**config.mk**
```make
export PLATFORM = ihp-sg13g2
export DESIGN_NAME = cmd_rcv
export DESIGN_NICKNAME = d
export VERILOG_FILES = /design/src/rtl/cmd_rcv_pkg.sv /design/src/rtl/cmd_rcv_uart_rx_byte.sv /design/src/rtl/cmd_rcv.sv
export SDC_FILE = /design/constraint.sdc
export NUM_CORES = 1
export LEC_CHECK = 0
export BUFFER_PORTS_ARGS = -buffer_cell sg13g2_buf_2
export CORE_MARGIN = 35
export CORE_UTILIZATION = 30
export DETAILED_ROUTE_END_ITERATION = 8
export PLACE_DENSITY = 0.49
export SYNTH_ARGS = -nofsm -noshare
export SYNTH_HDL_FRONTEND = slang
export SYNTH_SLANG_ARGS = --single-unit
```
**constraint.sdc**
```tcl
create_clock -name clk -period 1.95 [get_ports clk]
set_input_delay 0.195 -clock clk [delete_from_list [all_inputs] [get_ports clk]]
set_output_delay 0.195 -clock clk [all_outputs]
set_load 0.01 [all_outputs]
```
**src/rtl/cmd_rcv_pkg.sv**
```systemverilog
// rtl/cmd_rcv_pkg.sv - shared constants, command codes and byte FSM states for cmd_rcv
package cmd_rcv_pkg;

    localparam int FRM_BYTES = 3;

    typedef enum logic [1:0] {
        STRT_CMD  = 2'b00,
        READ_EEP  = 2'b01,
        WRITE_EEP = 2'b10,
        NEW_XSET  = 2'b11
    } cmd_t;

    localparam int CMD_HI  = 19;
    localparam int CMD_LO  = 18;
    localparam int ADDR_HI = 17;
    localparam int ADDR_LO = 16;
    localparam int DATA_HI = 13;
    localparam int DATA_LO = 0;

    typedef enum logic [1:0] {
        RX_IDLE  = 2'b00,
        RX_START = 2'b01,
        RX_DATA  = 2'b10,
        RX_STOP  = 2'b11
    } rx_state_t;

    function automatic cmd_t frm_cmd(input logic [23:0] frm);
        return cmd_t'(frm[CMD_HI:CMD_LO]);
    endfunction

endpackage

```
**src/rtl/cmd_rcv_uart_rx_byte.sv**
```systemverilog
// rtl/cmd_rcv_uart_rx_byte.sv - 8N1 byte deserializer with mid-bit sampling and glitch reject
module uart_rx_byte
    import cmd_rcv_pkg::*;
#(
    parameter int BAUD_DIV = 434
) (
    input  logic       clk,
    input  logic       rst_n,
    input  logic       rx_sync,
    output logic       byte_vld,
    output logic       byte_err,
    output logic [7:0] rx_byte,
    output logic       idle
);

    localparam int CW = $clog2(BAUD_DIV);
    localparam logic [CW-1:0] HALF_M1 = CW'(BAUD_DIV / 2 - 1);
    localparam logic [CW-1:0] BIT_M1  = CW'(BAUD_DIV - 1);

    rx_state_t     state;
    logic [CW-1:0] baud_cnt;
    logic [2:0]    bit_cnt;
    logic [7:0]    shreg;
    // Resets low so a line already held low after reset never looks like a falling edge.
    logic          rx_prev;

    assign idle = (state == RX_IDLE);

    always_ff @(posedge clk or negedge rst_n) begin
        if (!rst_n) begin
            state    <= RX_IDLE;
            baud_cnt <= '0;
            bit_cnt  <= '0;
            shreg    <= '0;
            rx_byte  <= '0;
            byte_vld <= 1'b0;
            byte_err <= 1'b0;
            rx_prev  <= 1'b0;
        end else begin
            byte_vld <= 1'b0;
            byte_err <= 1'b0;
            rx_prev  <= rx_sync;
            case (state)
                RX_IDLE: begin
                    if (rx_prev && !rx_sync) begin
                        baud_cnt <= '0;
                        state    <= RX_START;
                    end
                end
                RX_START: begin
                    if (baud_cnt == HALF_M1) begin
                        baud_cnt <= '0;
                        bit_cnt  <= '0;
                        state    <= rx_sync ? RX_IDLE : RX_DATA;
                    end else begin
                        baud_cnt <= baud_cnt + 1'b1;
                    end
                end
                RX_DATA: begin
                    if (baud_cnt == BIT_M1) begin
                        baud_cnt <= '0;
                        shreg    <= {rx_sync, shreg[7:1]};
                        bit_cnt  <= bit_cnt + 3'd1;
                        if (bit_cnt == 3'd7) state <= RX_STOP;
                    end else begin
                        baud_cnt <= baud_cnt + 1'b1;
                    end
                end
                RX_STOP: begin
                    if (baud_cnt == BIT_M1) begin
                        baud_cnt <= '0;
                        if (rx_sync) begin
                            byte_vld <= 1'b1;
                            rx_byte  <= shreg;
                        end else begin
                            byte_err <= 1'b1;
                        end
                        state <= RX_IDLE;
                    end else begin
                        baud_cnt <= baud_cnt + 1'b1;
                    end
                end
                default: state <= RX_IDLE;
            endcase
        end
    end

endmodule

```
**src/rtl/cmd_rcv.sv**
```systemverilog
// rtl/cmd_rcv.sv - UART command-frame receiver producing cfg_data with frm_rdy/clr_rdy handshake
module cmd_rcv
    import cmd_rcv_pkg::*;
#(
    parameter int BAUD_DIV = 434,
    parameter int TO_CYC   = 8680
) (
    input  logic        clk,
    input  logic        rst_n,
    input  logic        RX,
    input  logic        clr_rdy,
    output logic [23:0] cfg_data,
    output logic        frm_rdy,
    output logic        frm_err,
    output logic        ovr_err,
    output logic        busy
);

    localparam int TW = $clog2(TO_CYC + 1);
    localparam logic [TW-1:0] TO_M1     = TW'(TO_CYC - 1);
    localparam logic [1:0]    LAST_BYTE = 2'(FRM_BYTES - 1);

    logic          rx_s1, rx_s2;
    logic [1:0]    fill;
    logic          rx_sync;
    logic          byte_vld, byte_err, rx_idle;
    logic [7:0]    rx_byte;
    logic [1:0]    byte_cnt;
    logic [15:0]   shadow;
    logic [TW-1:0] to_cnt;

    // Until both sync stages hold real pin samples the line is presented as low,
    // so the first confirmed high must be seen before any falling edge counts.
    assign rx_sync = rx_s2 & fill[1];

    always_ff @(posedge clk or negedge rst_n) begin
        if (!rst_n) begin
            rx_s1 <= 1'b1;
            rx_s2 <= 1'b1;
            fill  <= 2'b00;
        end else begin
            rx_s1 <= RX;
            rx_s2 <= rx_s1;
            fill  <= {fill[0], 1'b1};
        end
    end

    uart_rx_byte #(.BAUD_DIV(BAUD_DIV)) u_rx (
        .clk      (clk),
        .rst_n    (rst_n),
        .rx_sync  (rx_sync),
        .byte_vld (byte_vld),
        .byte_err (byte_err),
        .rx_byte  (rx_byte),
        .idle     (rx_idle)
    );

    assign busy = !rx_idle || (byte_cnt != 2'd0);

    always_ff @(posedge clk or negedge rst_n) begin
        if (!rst_n) begin
            cfg_data <= '0;
            frm_rdy  <= 1'b0;
            frm_err  <= 1'b0;
            ovr_err  <= 1'b0;
            byte_cnt <= '0;
            shadow   <= '0;
            to_cnt   <= '0;
        end else begin
            frm_err <= 1'b0;
            ovr_err <= 1'b0;

            if (!rx_idle || byte_cnt == 2'd0) begin
                to_cnt <= '0;
            end else if (to_cnt != TO_M1) begin
                to_cnt <= to_cnt + 1'b1;
            end else begin
                to_cnt <= '0;
            end

            if (byte_vld && byte_cnt == LAST_BYTE) begin
                // A concurrent clr_rdy frees the holding slot, so the new frame is accepted.
                if (!frm_rdy || clr_rdy) begin
                    cfg_data <= {shadow, rx_byte};
                    frm_rdy  <= 1'b1;
                end else begin
                    ovr_err <= 1'b1;
                end
            end else if (clr_rdy) begin
                frm_rdy <= 1'b0;
            end

            if (byte_err) begin
                byte_cnt <= '0;
                frm_err  <= 1'b1;
            end else if (byte_vld) begin
                case (byte_cnt)
                    2'd0:    shadow[15:8] <= rx_byte;
                    2'd1:    shadow[7:0]  <= rx_byte;
                    default: ;
                endcase
                byte_cnt <= (byte_cnt == LAST_BYTE) ? 2'd0 : byte_cnt + 2'd1;
            end else if (rx_idle && byte_cnt != 2'd0 && to_cnt == TO_M1) begin
                byte_cnt <= '0;
                frm_err  <= 1'b1;
            end
        end
    end

endmodule
```
**ihp-sg13g2_excerpts/config.mk**
```make
# From ihp-sg13g2/config.mk (excerpt)
# The design's config.mk overrides what is set with ?=.
export DONT_USE_CELLS += \
sg13g2_lgcp_1 \
sg13g2_sighold \
sg13g2_slgcp_1 \
sg13g2_dfrbp_2
export CORE_MARGIN ?= 17.5
export PLACE_DENSITY ?= 0.65
export MIN_ROUTING_LAYER    ?= Metal2
export MAX_ROUTING_LAYER    ?= Metal5
```
**ihp-sg13g2_excerpts/tech.lef**
```lef
# From ihp-sg13g2/lef/sg13g2_tech.lef (excerpt)
LAYER Metal1
  TYPE ROUTING ;
  DIRECTION HORIZONTAL ;
  PITCH 0.42 ;
  WIDTH 0.16 ;
END Metal1
LAYER Metal2
  TYPE ROUTING ;
  DIRECTION VERTICAL ;
  PITCH 0.48 ;
  WIDTH 0.20 ;
END Metal2
LAYER Metal3
  TYPE ROUTING ;
  DIRECTION HORIZONTAL ;
  PITCH 0.42 ;
  WIDTH 0.20 ;
END Metal3
LAYER Metal4
  TYPE ROUTING ;
  DIRECTION VERTICAL ;
  PITCH 0.48 ;
  WIDTH 0.20 ;
END Metal4
LAYER Metal5
  TYPE ROUTING ;
  DIRECTION HORIZONTAL ;
  PITCH 0.42 ;
  WIDTH 0.20 ;
END Metal5
# From ihp-sg13g2/lef/sg13g2_stdcell.lef (excerpt)
SITE CoreSite
  CLASS CORE ;
  SIZE 0.48 BY 3.78 ;
END CoreSite
```
**ihp-sg13g2_excerpts/setRC.tcl**
```tcl
# From ihp-sg13g2/setRC.tcl (excerpt)
# kohm/um and pF/um, for estimates until the routed wires are extracted.
set_layer_rc -layer Metal2 -resistance 2.53519E-03 -capacitance 1.69121E-04
set_layer_rc -layer Metal3 -resistance 1.54329E-03 -capacitance 1.82832E-04
set_layer_rc -layer Metal4 -resistance 6.31424E-04 -capacitance 1.66454E-04
set_layer_rc -layer Metal5 -resistance 6.84051E-04 -capacitance 8.57431E-05
set_wire_rc -signal -resistance 2.07259E-03 -capacitance 1.73072E-04
set_wire_rc -clock -resistance 2.48603E-03 -capacitance 1.44812E-04
```
**ihp-sg13g2_excerpts/cells.lib**
```liberty
/* Parts of the Liberty data used for synthesis and timing (excerpt, values as in the source).
   Cells: for some kinds of gate, the type with the most total area after synthesis (run 1). Some
   cells of the worst setup path after synthesis (run 1) are included. Delay tables are given for
   some arcs of that path, cut to the rows and columns near its slews and loads. Of an arc's
   conditions, only those that set its delay on the path are kept. The other tables are samples, cut
   to their first index points. Everything else is left out. */
/* ihp-sg13g2/lib/sg13g2_stdcell_typ_1p20V_25C.lib */
library (sg13g2_stdcell_typ_1p20V_25C) {
  delay_model : table_lookup;
  capacitive_load_unit (1,pf);
  leakage_power_unit : "1pW";
  time_unit : "1ns";
  voltage_unit : "1V";
  nom_temperature : 25;
  nom_voltage : 1.2;
  operating_conditions (sg13g2_stdcell_typ_1p20V_25C) {
    process : 1;
    temperature : 25;
    voltage : 1.2;
  }
  power_lut_template (POWER_7x7ds1) {
    variable_1 : input_transition_time;
    variable_2 : total_output_net_capacitance;
  }
  lu_table_template (TIMING_DELAY_7x7ds1) {
    variable_1 : input_net_transition;
    variable_2 : total_output_net_capacitance;
  }
  power_lut_template (passive_POWER_7x1ds1) {
    variable_1 : input_transition_time;
  }
  cell (sg13g2_buf_8) {
    area : 23.5872;
    pin (X) {
      direction : "output";
      function : "A";
      timing () {
        related_pin : "A";
        timing_sense : positive_unate;
        timing_type : combinational;
        cell_rise (TIMING_DELAY_7x7ds1) {
          index_1 ("0.0186, 0.0966");
          index_2 ("0.001, 0.1872");
          values ( \
            "0.0558704, 0.128711", \
            "0.0936785, 0.167695" \
          );
        }
      }
    }
    pin (A) {
      direction : "input";
      capacitance : 0.00856578;
    }
  }
  cell (sg13g2_dfrbpq_1) {
    area : 48.9888;
    cell_leakage_power : 510.516;
    pin (Q) {
      direction : "output";
      function : "IQ";
    }
    pin (CLK) {
      direction : "input";
      capacitance : 0.00276968;
      internal_power () {
        rise_power (passive_POWER_7x1ds1) {
          index_1 ("0.0186, 0.0966, 0.174");
          values ( \
            "0.0110468, 0.0106605, 0.0106869" \
          );
        }
      }
    }
    pin (D) {
      direction : "input";
      capacitance : 0.00141962;
    }
    pin (RESET_B) {
      direction : "input";
      capacitance : 0.00508666;
    }
    ff (IQ,IQN) {
      clear : "RESET_B'";
      clocked_on : "CLK";
      next_state : "D";
    }
  }
  cell (sg13g2_mux2_1) {
    area : 18.144;
    cell_leakage_power : 246.339;
    pin (X) {
      direction : "output";
      function : "(!S*A0)+(S*A1)";
      timing () {
        related_pin : "S";
        timing_sense : negative_unate;
        timing_type : combinational;
        when : "(A0 * !A1)";
        cell_fall (TIMING_DELAY_7x7ds1) {
          index_1 ("0.174, 0.3294, 0.6408");
          index_2 ("0.001, 0.0234");
          values ( \
            "0.193266, 0.259153", \
            "0.223782, 0.289763", \
            "0.268417, 0.334422" \
          );
        }
      }
      internal_power () {
        related_pin : "S";
        rise_power (POWER_7x7ds1) {
          index_1 ("0.0186, 0.0966, 0.174");
          index_2 ("0.001, 0.0234, 0.039");
          values ( \
            "0.00907677, 0.00945737, 0.00948487", \
            "0.00898543, 0.00934673, 0.00940513", \
            "0.00895423, 0.00924473, 0.00930633" \
          );
        }
      }
    }
    pin (A0) {
      direction : "input";
      capacitance : 0.00278055;
    }
    pin (A1) {
      direction : "input";
      capacitance : 0.00288461;
    }
    pin (S) {
      direction : "input";
      capacitance : 0.00505031;
    }
  }
  cell (sg13g2_nand3_1) {
    area : 9.072;
    cell_leakage_power : 87.1848;
    pin (Y) {
      direction : "output";
      function : "!(A*B*C)";
    }
    pin (A) {
      direction : "input";
      capacitance : 0.00287977;
    }
    pin (B) {
      direction : "input";
      capacitance : 0.00300949;
    }
    pin (C) {
      direction : "input";
      capacitance : 0.00297917;
    }
  }
  cell (sg13g2_nand4_1) {
    area : 10.8864;
    pin (Y) {
      direction : "output";
      function : "!(A*B*C*D)";
      timing () {
        related_pin : "C";
        timing_sense : negative_unate;
        timing_type : combinational;
        cell_fall (TIMING_DELAY_7x7ds1) {
          index_1 ("0.0186, 0.0966, 0.174");
          index_2 ("0.001, 0.0234");
          values ( \
            "0.0791897, 0.257114", \
            "0.10484, 0.287102", \
            "0.122763, 0.31317" \
          );
        }
      }
    }
    pin (A) {
      direction : "input";
      capacitance : 0.00287103;
    }
    pin (B) {
      direction : "input";
      capacitance : 0.00301034;
    }
    pin (C) {
      direction : "input";
      capacitance : 0.00302907;
    }
    pin (D) {
      direction : "input";
      capacitance : 0.00299934;
    }
  }
  cell (sg13g2_nor2_1) {
    area : 7.2576;
    cell_leakage_power : 82.9235;
    pin (Y) {
      direction : "output";
      function : "!(A+B)";
    }
    pin (A) {
      direction : "input";
      capacitance : 0.00304068;
    }
    pin (B) {
      direction : "input";
      capacitance : 0.00291906;
    }
  }
  cell (sg13g2_nor4_2) {
    area : 21.7728;
    pin (Y) {
      direction : "output";
      function : "!(A+B+C+D)";
      timing () {
        related_pin : "D";
        timing_sense : negative_unate;
        timing_type : combinational;
        cell_rise (TIMING_DELAY_7x7ds1) {
          index_1 ("0.0966, 0.174, 0.3294");
          index_2 ("0.001, 0.0468, 0.078");
          values ( \
            "0.0865372, 0.365531, 0.550956", \
            "0.10441, 0.392836, 0.578081", \
            "0.129409, 0.45039, 0.636735" \
          );
        }
      }
    }
    pin (A) {
      direction : "input";
      capacitance : 0.00575888;
    }
    pin (B) {
      direction : "input";
      capacitance : 0.00571716;
    }
    pin (C) {
      direction : "input";
      capacitance : 0.00567206;
    }
    pin (D) {
      direction : "input";
      capacitance : 0.00553397;
    }
  }
  cell (sg13g2_xor2_1) {
    area : 14.5152;
    cell_leakage_power : 184.817;
    pin (X) {
      direction : "output";
      function : "(A^B)";
    }
    pin (A) {
      direction : "input";
      capacitance : 0.00574527;
    }
    pin (B) {
      direction : "input";
      capacitance : 0.00513561;
    }
  }
}
```
# After elaboration in Yosys (flattened, before gate mapping)
# Index checks and enable logic that the tools add are counted.
[word_totals]
in_bits = 4
wordCells = 100
reg_bits = 96
[classes]
bitwise_logic = 2
eq_ne = 16
add_sub_neg = 4
n_mux = 34
reduce_logical = 25
[op_table]
columns = ["op", "n"]
rows = [
  ["$mux W14", 2],
  ["$mux W9", 3],
  ["$pmux W9 S3", 1],
  ["$mux W2", 10],
  ["$add A14 B1 Y14 const B", 1],
  ["$eq A14 B14 Y1 const B", 1],
  ["$mux W1", 14],
  ["$ne A14 B14 Y1 const B", 1],
  ["$ne A2 B1 Y1 const B", 6],
  ["$reduce_and A3 Y1", 4],
  ["$add A9 B1 Y9 const B", 1],
  ["$eq A9 B8 Y1 const B", 1],
  ["$eq A9 B9 Y1 const B", 1],
  ["$pmux W2 S4", 1],
  ["$eq A2 B2 Y1 const B", 3],
  ["$mux W3", 2],
  ["$pmux W3 S2", 1],
  ["$reduce_and A2 Y1", 3],
  ["$reduce_bool A2 Y1", 3],
  ["$reduce_and A5 Y1", 1],
  ["$eq A2 B1 Y1 const B", 2],
  ["$logic_and A1 B1 Y1", 4],
  ["$logic_not A2 Y1", 2],
  ["$add A3 B1 Y3 const B", 1],
  ["8 further kinds", 12],
]

# Logic depth before layout (Yosys ltp)
# Gate-level depths: netlist (run 1).
[logic_depth]
ltp_word = 6
mapped_depth = 7
depth_no_buf = 5

# Hierarchy
# A second synthesis (run 1) with hierarchy kept.
[hier_totals]
cells_unflattened = 318
hier_area_um2 = 7357.4
[modules_own_cells]
columns = ["mod", "cells_each", "seq_area_each_um2", "area_per_inst_um2", "n_inst"]
rows = [
  ["cmd_rcv", 186, 3086.3, 4612.2, 1],
  ["uart_rx_byte", 132, 1616.6, 2745.1, 1],
]

# Worst setup path after synthesis (run 1)
# Ideal clock, no wire load.
[synth_path]
path_kind = "reg2reg"
start = "register u_rx.baud_cnt[0]"
end = "register u_rx.shreg[7]"
path_slack_ns = 0.731
stages_incl_launch_ff = 7
setup_ns = 0.122
t_arrival_ns = 1.097
cell_sequence = "dfrbpq_1 -> buf_8 -> nand4_1 -> nor4_2 -> nand2_2 -> nor2_2 -> mux2_1"
[synth_via]
elab_chain_len = 2
[synth_lines]
columns = ["item", "line", "source"]
rows = [
  ["start, declared", "cmd_rcv_uart_rx_byte.sv:21", "logic [CW-1:0] baud_cnt;"],
  ["start signal, assigned", "cmd_rcv_uart_rx_byte.sv:56", "baud_cnt <= baud_cnt + 1'b1;"],
  ["start signal, assigned", "cmd_rcv_uart_rx_byte.sv:66", "baud_cnt <= baud_cnt + 1'b1;"],
  ["start signal, assigned", "cmd_rcv_uart_rx_byte.sv:80", "baud_cnt <= baud_cnt + 1'b1;"],
  ["$eq A9 B9 Y1", "cmd_rcv_uart_rx_byte.sv:60", "if (baud_cnt == BIT_M1) begin"],
  ["$reduce_and A2 Y1 (no line)", "n/a", ""],
  ["end signal, assigned", "cmd_rcv_uart_rx_byte.sv:62", "shreg <= {rx_sync, shreg[7:1]};"],
  ["end, declared", "cmd_rcv_uart_rx_byte.sv:23", "logic [7:0] shreg;"],
]
# Every way passes these cells.
# A chain may end at the register's enable or synchronous reset.

# Final worst setup path (run 1)
[layout_path]
start = "register u_rx.baud_cnt[7]"
end = "register u_rx.rx_byte[3]"
[layout_via]
elab_chain_len = 2
[layout_lines]
columns = ["item", "line", "source"]
rows = [
  ["$eq A9 B9 Y1", "cmd_rcv_uart_rx_byte.sv:70", "if (baud_cnt == BIT_M1) begin"],
  ["$reduce_and A3 Y1 (no line)", "n/a", ""],
  ["end signal, assigned", "cmd_rcv_uart_rx_byte.sv:74", "rx_byte <= shreg;"],
  ["end, declared", "cmd_rcv_uart_rx_byte.sv:12", "output logic [7:0] rx_byte,"],
]
# Every way passes these cells.

# Cells and area after synthesis (run 1), for the excerpt's cell types
[synth_cells_by_type]
columns = ["cell_type", "n", "total_area_um2"]
rows = [
  ["dfrbpq_1", 96, 4702.9],
  ["mux2_1", 57, 1034.2],
  ["nor2_1", 23, 166.9],
  ["nand3_1", 16, 145.2],
  ["xor2_1", 9, 130.6],
  ["nand4_1", 10, 108.9],
  ["nor4_2", 2, 43.5],
  ["buf_8", 1, 23.6],
  ["other types (22)", 101, 954.4],
  ["all cells", 315, 7310.2],
]

# Cell delays on the worst setup path before layout (run 1)
# Ideal clock, no wire load.
[synth_launch]
path_kind = "reg2reg"
launch_clock_arrival_ns = 0.0000
[synth_path_arcs]
columns = ["cell_type", "pins", "edge_in_out", "in_slew_ns", "load_cap_pF", "cell_delay_ns", "out_arrival_ns"]
rows = [
  ["dfrbpq_1", "CLK->Q", "rise->rise", 0.0000, 0.0087, 0.1698, 0.1698],
  ["buf_8", "A->X", "rise->rise", 0.0467, 0.0300, 0.0809, 0.2507],
  ["nand4_1", "C->Y", "rise->fall", 0.0296, 0.0054, 0.1175, 0.3682],
  ["nor4_2", "D->Y", "fall->rise", 0.1027, 0.0213, 0.2118, 0.5799],
  ["nand2_2", "B->Y", "rise->fall", 0.2412, 0.0171, 0.1293, 0.7092],
  ["nor2_2", "B->Y", "fall->rise", 0.1096, 0.0408, 0.1906, 0.8998],
  ["mux2_1", "S->X", "rise->fall", 0.1884, 0.0014, 0.1974, 1.0972],
]
[synth_capture]
t_arrival_ns = 1.0972
t_required_ns = 1.8281
path_slack_ns = 0.7310

==> results.txt, run 1 <==
* Portion of synthesized cell area occupied by the leading cell type: 0.643
* Slowest stage cell, crit path: nor3_1
- Pin count of the biggest net entering global routing: 17
- In this run the core area contains 40 standard-cell rows.
- The die is about 230 um tall.
- The mapped netlist covers 0.00731 mm2.
- For this run, the number of Yosys warnings is 1.
- VDD sags by at most 0.00477 V.
- Synth-to-Final Area Change: 16.2%
* Antenna violations before repair: 0
- After synthesis, the netlist uses 30 different library cells.
- Sequential element share of the synthesized area: 0.643
* Sum of routed wire segments on Metal2: between 6 and 7 mm
- Of all nets on the critical path, the largest fanout is 8.
- No sink is reached through more buffers than the 2 on the longest clock path.
* Clock insertion delay at the later pin of the skew report: about 0.30 ns
- Final HPWL DP: 8.45 mm
* Synth area leaders: dfrbpq_1 (64%), mux2_1 (14%), nor2_1 (2.3%)
* Hold violation count in the final report: 0
* Root cell of the clock tree: buf_8
- The library cell used most frequently in the layout, excluding fill and tap cells, is dfrbpq_1.
* Post-route cell area: 0.00850 mm2
- Grt total ovfl: 0
* Setup Skew: between 0.01 and 0.015 ns
* H-tree Lvls: 4
* Final max-slew violation count: 0
* Critical path, cell by cell: inv_1 > nor3_1 > and2_1 > nand3_1 > buf_1 > mux2_1
- Setup TNS: 0 ns
* Gp weighted congestion: between 0.4 and 0.5
* Tap cell count: 0
* Critical Path End Type: register
* Area after DPL: 0.00773 mm2
- Global-route wire length before repair: roughly 18 mm
- After the last flow step, the layout net total stands at 391.
- Fmax: 0.671 GHz
- In the global route stage, overall resource usage came out at 0.0310.
- Subtracting the final worst setup slack from the clock period gives 1.49 ns.
- Wire length on Metal4: 58 um
* Measured slew at the worst slew-check pin: roughly 0.45 ns
- In the final layout, the share of cells above drive strength 1 is 0.143.
- Once routing completed, OpenROAD measured the worst setup slack at about 0.46 ns.
* Total of endpoints with negative setup slack in the final report: 0
- In the layout the commonest cells are dfrbpq_1 (96), mux2_1 (57), buf_2 (33).
- Post-route core utilization: 0.360
- The number of buffers and inverters on the critical path is 2.
- Result of the run: complete, but fails checks
- Vias in the first global route: roughly 2800
* Post-route DRC violation count: 0
- The routed design uses 5.20 mm of Metal3 wire.
* Internal reg-to-reg setup slack: 0.46 ns
- The number of antenna diodes in the final layout is 0.
* # resized after CTS: 0
- Worst Setup SP: u_rx.baud_cnt[7]
* Count of buffers from port buffering: 31
- Maxcap violations: 0
* CP required: approximately 2.1 ns
- In this design, the stage delay of the slowest critical-path cell is 0.39 ns.
- Counting the buffers created by CTS gives 17.
- dfrbpq_1 takes more of the synthesized area than any other cell.
* Number of register bits inferred by synthesis: 96
* Unrepaired setup endpoints after global routing: no
- End of the worst register-to-register path: u_rx.rx_byte[3]
- Cell count after synthesis: between 300 and 400
- Mean Syn Cell Area: about 23 um2
* Number of vias after detailed routing: approximately 2500
* Static leakage: between 900 and 1000 nW
- Post-Synthesis Net Count: roughly 320
* Vias per Instance: about 6.4
- For this run, the leading register cell type out of synthesis is dfrbpq_1.
- The first TritonRoute pass finished after 4 iterations.
* Clock sinks: 96
* Initial standard-cell utilization of the core: 0.310
- STA puts the critical path data arrival time at around 1.7 ns.
- Routed WL: 11.4 mm
- The die covers just over 0.05 mm2.
- Power spread over the standard cell area amounts to 556 mW/mm2.
* Hold slack: 0.0886 ns
- Worst reg2reg startpoint: u_rx.baud_cnt[7]
- TritonCTS clock tree: done
- Once the clock tree was built, the setup fixing pass inserted 0 buffers.
* Violated checks: max-fanout violations
* Headroom to the max-slew limit: 0.819
* Clock Pin Slew Worst Setup and Hold Paths: ~0.030 ns
* Final antenna-violating net count: 0
- After detailed routing, the average wire length per cell comes to ~30 um.
- After floorplanning, the core was sized to cover approximately 0.024 mm2.
* Die Span X: 226 um
* Period Utilization, post-route: 0.764
- In this run the count of I/O pins placed on the die edge is 32.
- The number of max-fanout violations in the final report was 1.
- Worst Reg-to-Reg Cells: 6
- Prior to clock tree synthesis, the placed netlist has a worst setup slack of ~0.46 ns.
* CP top delay family: simple AND/OR/NAND/NOR gates
* Startpoint types: register
- The worst setup path is of the register to register kind.
- The tightest min-delay check is of the input port to asynchronous set/reset pin type.
- After the first detailed-routing iteration, the DRC count stood at between 100 and 150.
-- final cells by class --
cell class	count	area (um2)
fillers	1453	15100
repair buffers	61	519
multi-input cells	198	2450
clock buffers	17	749
inverters	12	65.3
flip-flops and latches	96	4700
tie cells	1	7.26
-- worst register-to-register path, delay by kind of cell, from the launching register on --
kind | cells | stage delay (ns)
buffers and inverters | 2 | 0.28
DFF | 1 | 0.19
and+or+nand+nor | 3 | 0.73
muxes | 1 | 0.17
-- per-stage QoR --
step           std cells  power [mW]
3_5_place_dp         367        2.94
2_1_floorplan        315        2.90
3_3_place_gp         367        2.94
5_1_grt              385        4.85
6_report             385        4.72
4_1_cts              384        4.76
-- cells by family after synthesis --
family                 count (synthesis)  share of synthesized area
flip-flops                            96                      0.643
other                                  1                   0.000993
AND/OR/NAND/NOR                       96                      0.121
multiplexers                          57                      0.141
buffers and inverters                 20                     0.0201
XOR/XNOR                              16                     0.0318
AO/OA/AOI/OAI                         29                     0.0412
-- what timing repair did --
| item | 4_1_cts | 5_1_grt |
|---|---|---|
| hold buffers | 0 | 1 |
| endpoints found under the hold margin | 0 | 1 |
| endpoints found under the setup margin | 0 | 0 |
-- sequential cells by signal, indices dropped and copies added (netlist names), 2 cells and up --
name and count:
u_rx.state 2, u_rx.baud_cnt 9, shadow 16, u_rx.shreg 8
fill 2, u_rx.bit_cnt 3, byte_cnt 2, cfg_data 24
to_cnt 14, u_rx.rx_byte 8
-- routing by layer --
layer / global-route usage / part of all wire / vias to the layer above
Metal5: 0 / 0.00044 / -
Metal4: 0 / 0.0051 / 2
Metal3: 0.0506 / 0.46 / 18
Metal2: 0.0757 / 0.54 / 1118
Metal1: - / - / 1332
-- cell usage after synthesis (2+ instances only) --
library cell	number
o21ai_1	14
nand4_1	10
nor3_1	3
a221oi_1	3
and3_1	3
nor4_1	6
nor2_1	23
inv_1	12
buf_1	6
nand2_1	14
a21oi_1	6
nand2b_1	7
and2_1	4
mux2_1	57
nor4_2	2
nand3_1	16
dfrbpq_1	96
nor2b_1	2
a21o_1	6
xnor2_1	7
xor2_1	9
-- power breakdown --
part | switching, mW | internal [mW] | total [mW]
Clock | 0.573 | 1.23 | 1.80
Sequential | 0.0541 | 2.75 | 2.80
Combinational | 0.0730 | 0.0500 | 0.123
Total | 0.700 | 4.02 | 4.72
-- worst max-delay path by stage --
stage,to,slack [ns],cells past startpoint
6_report,u_rx.rx_byte[3],0.46,6
5_1_grt,u_rx.rx_byte[7],0.29,6
4_1_cts,u_rx.rx_byte[3],0.45,6
3_5_place_dp,u_rx.rx_byte[0],0.46,6
3_3_place_gp,u_rx.rx_byte[4],0.56,6
2_1_floorplan,u_rx.shreg[7],0.73,6
Note: power is estimated with default switching activity, not from simulation.
==> run 2, diff against run 1 <==
==> constraint.sdc (replaced) <==
create_clock -name clk -period 1.46 [get_ports clk]
set_input_delay 0.146 -clock clk [delete_from_list [all_inputs] [get_ports clk]]
set_output_delay 0.146 -clock clk [all_outputs]
set_load 0.01 [all_outputs]
==> results.txt, run 2 (same netlist as run 1, synthesis figures left out) <==
- The run finished, with violations left.
- The final reports fail on max-fanout violations.
- The first TritonRoute pass finished after 4 iterations.
- Commonest non-fill, non-tap cell in the layout: dfrbpq_1
- The register with the most flip-flops in the layout has 24 of them.
- Post-route core utilization: 0.365
- Power per standard cell area: between 700 and 800 mW/mm2
- Count of buffer and inverter cells on the critical path: 1
* Worst Path Max Fanout: 8
- Measured slew at the worst slew-check pin: between 0.3 and 0.4 ns
- Routed WL: between 10 and 15 mm
* Die area: around 0.051 mm2
* Root cell of the clock tree: buf_8
* Grt total ovfl: 0
- During placement, the flow inserted port buffers numbering 31.
- Entering global routing, the biggest net connects 17 pins.
* Number of clock buffers inserted by TritonCTS: 17
- Row generation in the floorplan step produced 40 rows.
- Using the TritonRoute via totals, the vias-per-cell ratio works out to approximately 6.2.
- TritonCTS built the clock tree.
- Violation count after the first detailed-routing iteration: about 100
- STA puts the critical path data required time at approximately 1.6 ns.
* Slowest stage cell, crit path: nor4_2
- Initial standard-cell utilization of the core: 0.310
* Final max-slew violation count: 0
* Reg with most FFs: cfg_data
- GRT Total Usage: 0.0295
- The worst register-to-register path has a setup slack of between 0.1 and 0.15 ns.
- Antenna violations before repair: 0
- Clock Pin Slew Worst Setup and Hold Paths: about 0.03 ns
* Layout cell share with drive strength beyond 1: 0.151
- The clock passes through at most 2 buffers.
* Most used cells in the layout excluding fill and tap cells: dfrbpq_1 (96), mux2_1 (57), buf_2 (36)
- Final HPWL DP: approximately 8.4 mm
- Diodes inserted: 0
- The critical path in this run is classified as register to register.
* H-tree Lvls: 4
- Counting I/O delays and the setup requirement, the final critical path takes 1.33 ns.
- Final net count: ~400
- STA classifies the critical path endpoint as a register.
- STA classifies the critical path startpoint as a register.
- Measured along the x axis, the die boundary spans approximately 230 um.
- For this run, design rule violations remaining after detail routing come to 0.
- Core ar.: roughly 0.024 mm2
- Final antenna-violating net count: 0
* Fmax: about 0.75 GHz
- Arrival time at the worst endpoint: around 1.5 ns
- The finished cells cover around 0.0086 mm2.
- Setup repair after global routing left no endpoint under its margin.
- Headroom to the max-slew limit came out at 0.863.
- Global-route wire length before repair: ~18 mm
* Max-fanout violation count: 1
* Tightest Hold Check Type: input port to register
- Period Utilization, post-route: 0.912
* Clock sinks: 96
* Largest registers: cfg_data (24), shadow (16), to_cnt (14)
* Number of vias after detailed routing: approximately 2500
- In this design, the stage delay of the slowest critical-path cell is between 0.2 and 0.3 ns.
* Critical path, cell by cell: nand4_1 > nor4_2 > and2_2 > nand3_1 > buf_4 > mux2_1
* Maxcap violations: 0
* Total of endpoints with negative setup slack in the final report: 0
- The congestion estimate from routability-driven global placement came to 0.472.
- Hold slack: a little over 0.07 ns
- Dividing the detail-routed wire length by the instance count gives 28.2 um.
- During I/O placement, the number of pins put on the boundary was 32.
- CP top delay family: simple AND/OR/NAND/NOR gates
* Static leakage: between 900 and 1000 nW
- The design draws around 6.3 mW.
* Setup Skew: about 0.0064 ns
- The final count of hold timing violations is 0.
- Synth-to-Final Area Change: 17.6%
- Die height: roughly 230 um
- The number of global-route vias before repair is around 2700.
- Summing all placed instances gives a cell area of about 0.008 mm2.
* Clock insertion delay at the later pin of the skew report: just under 0.3 ns
- IR analysis of the VDD net gives a maximum drop of 0.00695 V.
- After routing, the total negative slack on setup checks comes to 0 ns.
* Tap cell count: 0
## run 2: changes by cell type in the layout (fill, tap and decap cells not counted)
cell	before	now
and2_1	4	3
buf_2	33	36
buf_4	1	2
and2_2	0	1
buf_1	26	34
## run 2: where the power goes
part,total (mW),internal [mW],switching [mW]
Combinational,0.195,0.0774,0.118
Sequential,3.72,3.67,0.0572
Clock,2.39,1.64,0.753
## run 2: worst paths after layout
path / start / to / depth (start not counted)
min in group asynchronous: rst_n / cfg_data[17] / 1
worst min register to register: fill[0] / fill[1] / 0
max in group asynchronous: rst_n / u_rx.baud_cnt[1] / 3
worst min-delay path: clr_rdy / ovr_err / 3
worst max register to register: u_rx.baud_cnt[0] / u_rx.rx_byte[4] / 6
worst max-delay path: u_rx.baud_cnt[0] / u_rx.rx_byte[4] / 6
## run 2: cell type report
| class | instances | area [um2] |
|---|---|---|
| fillers | 1456 | 15000 |
| flip-flops and latches | 96 | 4700 |
| multi-input cells | 198 | 2450 |
| clock buffers | 17 | 749 |
| repair buffers | 73 | 619 |
| inverters | 12 | 65.3 |
| tie cells | 1 | 7.26 |
## run 2: stage by stage
stage	std cells	setup slack (ns)
2_1_floorplan	315	0.241
3_3_place_gp	378	0.148
3_5_place_dp	378	0.129
4_1_cts	396	0.111
5_1_grt	397	0.00132
6_report	397	0.129
## run 2: repair_timing
item,in CTS,in global routing
resized for setup,0,2
endpoints found under the hold margin,1,0
hold buffers,1,0
setup buffers,0,1
endpoints found under the setup margin,0,7
## run 2: worst register-to-register path: stages (launching register included)
cell      delay (ns)
dfrbpq_1        0.23
nand4_1         0.15
nor4_2          0.25
and2_2          0.19
nand3_1         0.12
buf_4           0.14
mux2_1          0.14
## run 2: layer usage
| layer | GRT usage | wire length, um |
|---|---|---|
| Metal2 | 0.0707 | 5990 |
| Metal3 | 0.0494 | 5090 |
| Metal4 | 0 | 129 |
| Metal5 | 0 | 0 |
==> run 3, diff against run 2 <==
==> constraint.sdc (replaced) <==
create_clock -name clk -period 1.5 [get_ports clk]
set_input_delay 0.15 -clock clk [delete_from_list [all_inputs] [get_ports clk]]
set_output_delay 0.15 -clock clk [all_outputs]
set_load 0.01 [all_outputs]
==> results.txt, run 3 (same netlist as run 1, synthesis figures left out) <==
- The flow ran to the end, but the final reports show violations.
- The checks that failed: max-fanout violations.
- Based on the critical path, the design can be clocked at up to ~0.74 GHz.
* Maximum number of buffers from clock root to sink: 2
* Largest incremental delay on the critical path: 0.24 ns
- Post-CTS repair timing setup buffer count: 0
- Tightest Hold Check Type: input port to asynchronous set/reset pin
- Of all nets on the critical path, the largest fanout is 8.
- The number of antenna violations at the first check in global routing was 0.
* Reg with most FFs: cfg_data
- The die is 226 um wide.
- Final hold analysis gives a worst-case slack of ~0.052 ns.
* IR Drop Worst-Case VDD: 0.00766 V
* End of the worst register-to-register path: u_rx.shreg[1]
* Largest registers: cfg_data (24), shadow (16), to_cnt (14)
- Gp weighted congestion: 0.466
- Among cell families on the critical path, the largest total delay comes from simple AND/OR/NAND/NOR gates.
- The count of buffers added on input and output ports is 31.
- Clock Pin Slew Worst Setup and Hold Paths: 0.03 ns
- H-tree Lvls: 4
- The flow inserted 0 tap cells.
* Worst reg2reg startpoint: u_rx.state[1]
* Clock sinks: 96
- The count of nets left with antenna violations once routing finished came out at 0.
* Final HPWL DP: approximately 8.3 mm
- STA classifies the critical path endpoint as a register.
- Data on the critical path is required at its endpoint by between 1.5 and 2 ns.
* Cell Count, Final, Fillers Out: 393
* I/O pins: 32
* Startpoint types: register
- Grt total ovfl: 0
* Final net count: between 300 and 400
- TritonCTS clock tree: done
- Total of endpoints with negative setup slack in the final report: 0
* Most used cells in the layout excluding fill and tap cells: dfrbpq_1 (96), mux2_1 (57), buf_1 (35)
- Die height: ~230 um
- Core ar.: 0.0236 mm2
- For this design the static power due to leakage is 992 nW.
- The first global-routing pass estimated 17.6 mm of wire.
- Summed over all layers, the routed wires come to approximately 11 mm.
- Internal reg-to-reg setup slack: 0.14 ns
- Number of clock buffers inserted by TritonCTS: 17
- The root buffer cell chosen for the clock tree is buf_8.
- The worst path in the final design needs a cycle of 1.36 ns, including I/O delays and setup.
* Number of core rows: 40
- Hold violation count in the final report: 0
- After clock tree synthesis, the repair step resized 0 gates.
- Data on the critical path arrives at its endpoint at 1.53 ns.
* Clock insertion delay at the later pin of the skew report: approximately 0.3 ns
* Count of buffer and inverter cells on the critical path: 2
* Period Utilization, post-route: 0.904
* Vias in the first global route: 2728
* Power per standard cell area: a little over 700 mW/mm2
- Maxcap violations: 0
- Setup Skew: between 0.009 and 0.01 ns
* GRT Total Usage: 0.0301
- Adding up every negative setup slack in the final design gives 0 ns.
- Final max-slew violation count: 0
- 0 antenna diodes ended up in the layout.
- Initial standard-cell utilization of the core: 0.310
- For the pin with the worst max-slew slack, the measured transition is ~0.37 ns.
* Pin count of the biggest net entering global routing: 17
- Worst Reg-to-Reg Cells: 6
- DR WL/cell: roughly 28 um
* Commonest non-fill, non-tap cell in the layout: dfrbpq_1
* Type of the setup path with the least slack: register to register
- Headroom to the max-slew limit: 0.854
- Unrepaired setup endpoints after global routing: no
* Critical path, cell by cell: inv_1 > nor4_2 > buf_1 > nand2_2 > nor2_2 > mux2_1
- Post-route DRC violation count: 0
- Max-fanout violation count: 1
- Synth-to-Final Area Change: 16.9%
* Max FFs per register: 24
* Layout cell share with drive strength beyond 1: 0.137
- The number of hold buffers added after CTS was 1.
- The filler cells instantiated in the layout total between 1000 and 1500.
* Number of vias after detailed routing: 2400
* Total instance count after detailed placement: approximately 380
* Pre-Repair DR Iteration Count: 4
* Vias per Instance: a little over 6
* Die area: between 0.05 and 0.06 mm2
- The first routing iteration left 101 violations.
* Slowest stage cell, crit path: dfrbpq_1
run 3: metal layers:
| layer | global-route usage | wire, um | vias up |
|---|---|---|---|
| Metal2 | 0.0720 | 6060 | 1053 |
| Metal1 | - | - | 1341 |
| Metal5 | 0 | 0 | - |
| Metal3 | 0.0506 | 5060 | 6 |
| Metal4 | 0 | 11 | 0 |
run 3: area by class of cell:
cell class	instances	area [um2]	area share
sequential	96	4700	0.550
multi-input combinational	198	2450	0.287
clock buffer	17	749	0.0877
timing repair buffer	69	570	0.0667
inverter	12	65.3	0.00764
tie	1	7.26	0.000849
run 3: worst max path at each step:
stage                         end  cells past startpoint  slack (ns)        startpoint
floorplan           u_rx.shreg[7]                      6        0.28  u_rx.baud_cnt[0]
global placement    u_rx.shreg[0]                      6        0.21  u_rx.baud_cnt[4]
detailed placement  u_rx.shreg[0]                      6        0.18     u_rx.state[1]
CTS                 u_rx.shreg[2]                      6        0.16  u_rx.baud_cnt[4]
global route        u_rx.shreg[1]                      6        0.02  u_rx.baud_cnt[4]
finish              u_rx.shreg[1]                      6        0.14     u_rx.state[1]
run 3: per-stage QoR:
stage | setup slack, ns | util | area [um2] | total power, mW
floorplan | 0.281 | - | 7310 | 3.77
global placement | 0.207 | 0.330 | 7780 | 3.83
detailed placement | 0.183 | 0.330 | 7780 | 3.83
CTS | 0.160 | 0.362 | 8550 | 6.17
global route | 0.0159 | 0.362 | 8550 | 6.30
finish | 0.144 | 0.362 | 8550 | 6.12
run 3: power by group:
part	internal [mW]	switching (mW)
sequential	3.57	0.0748
combinational	0.0663	0.0889
clock	1.59	0.729
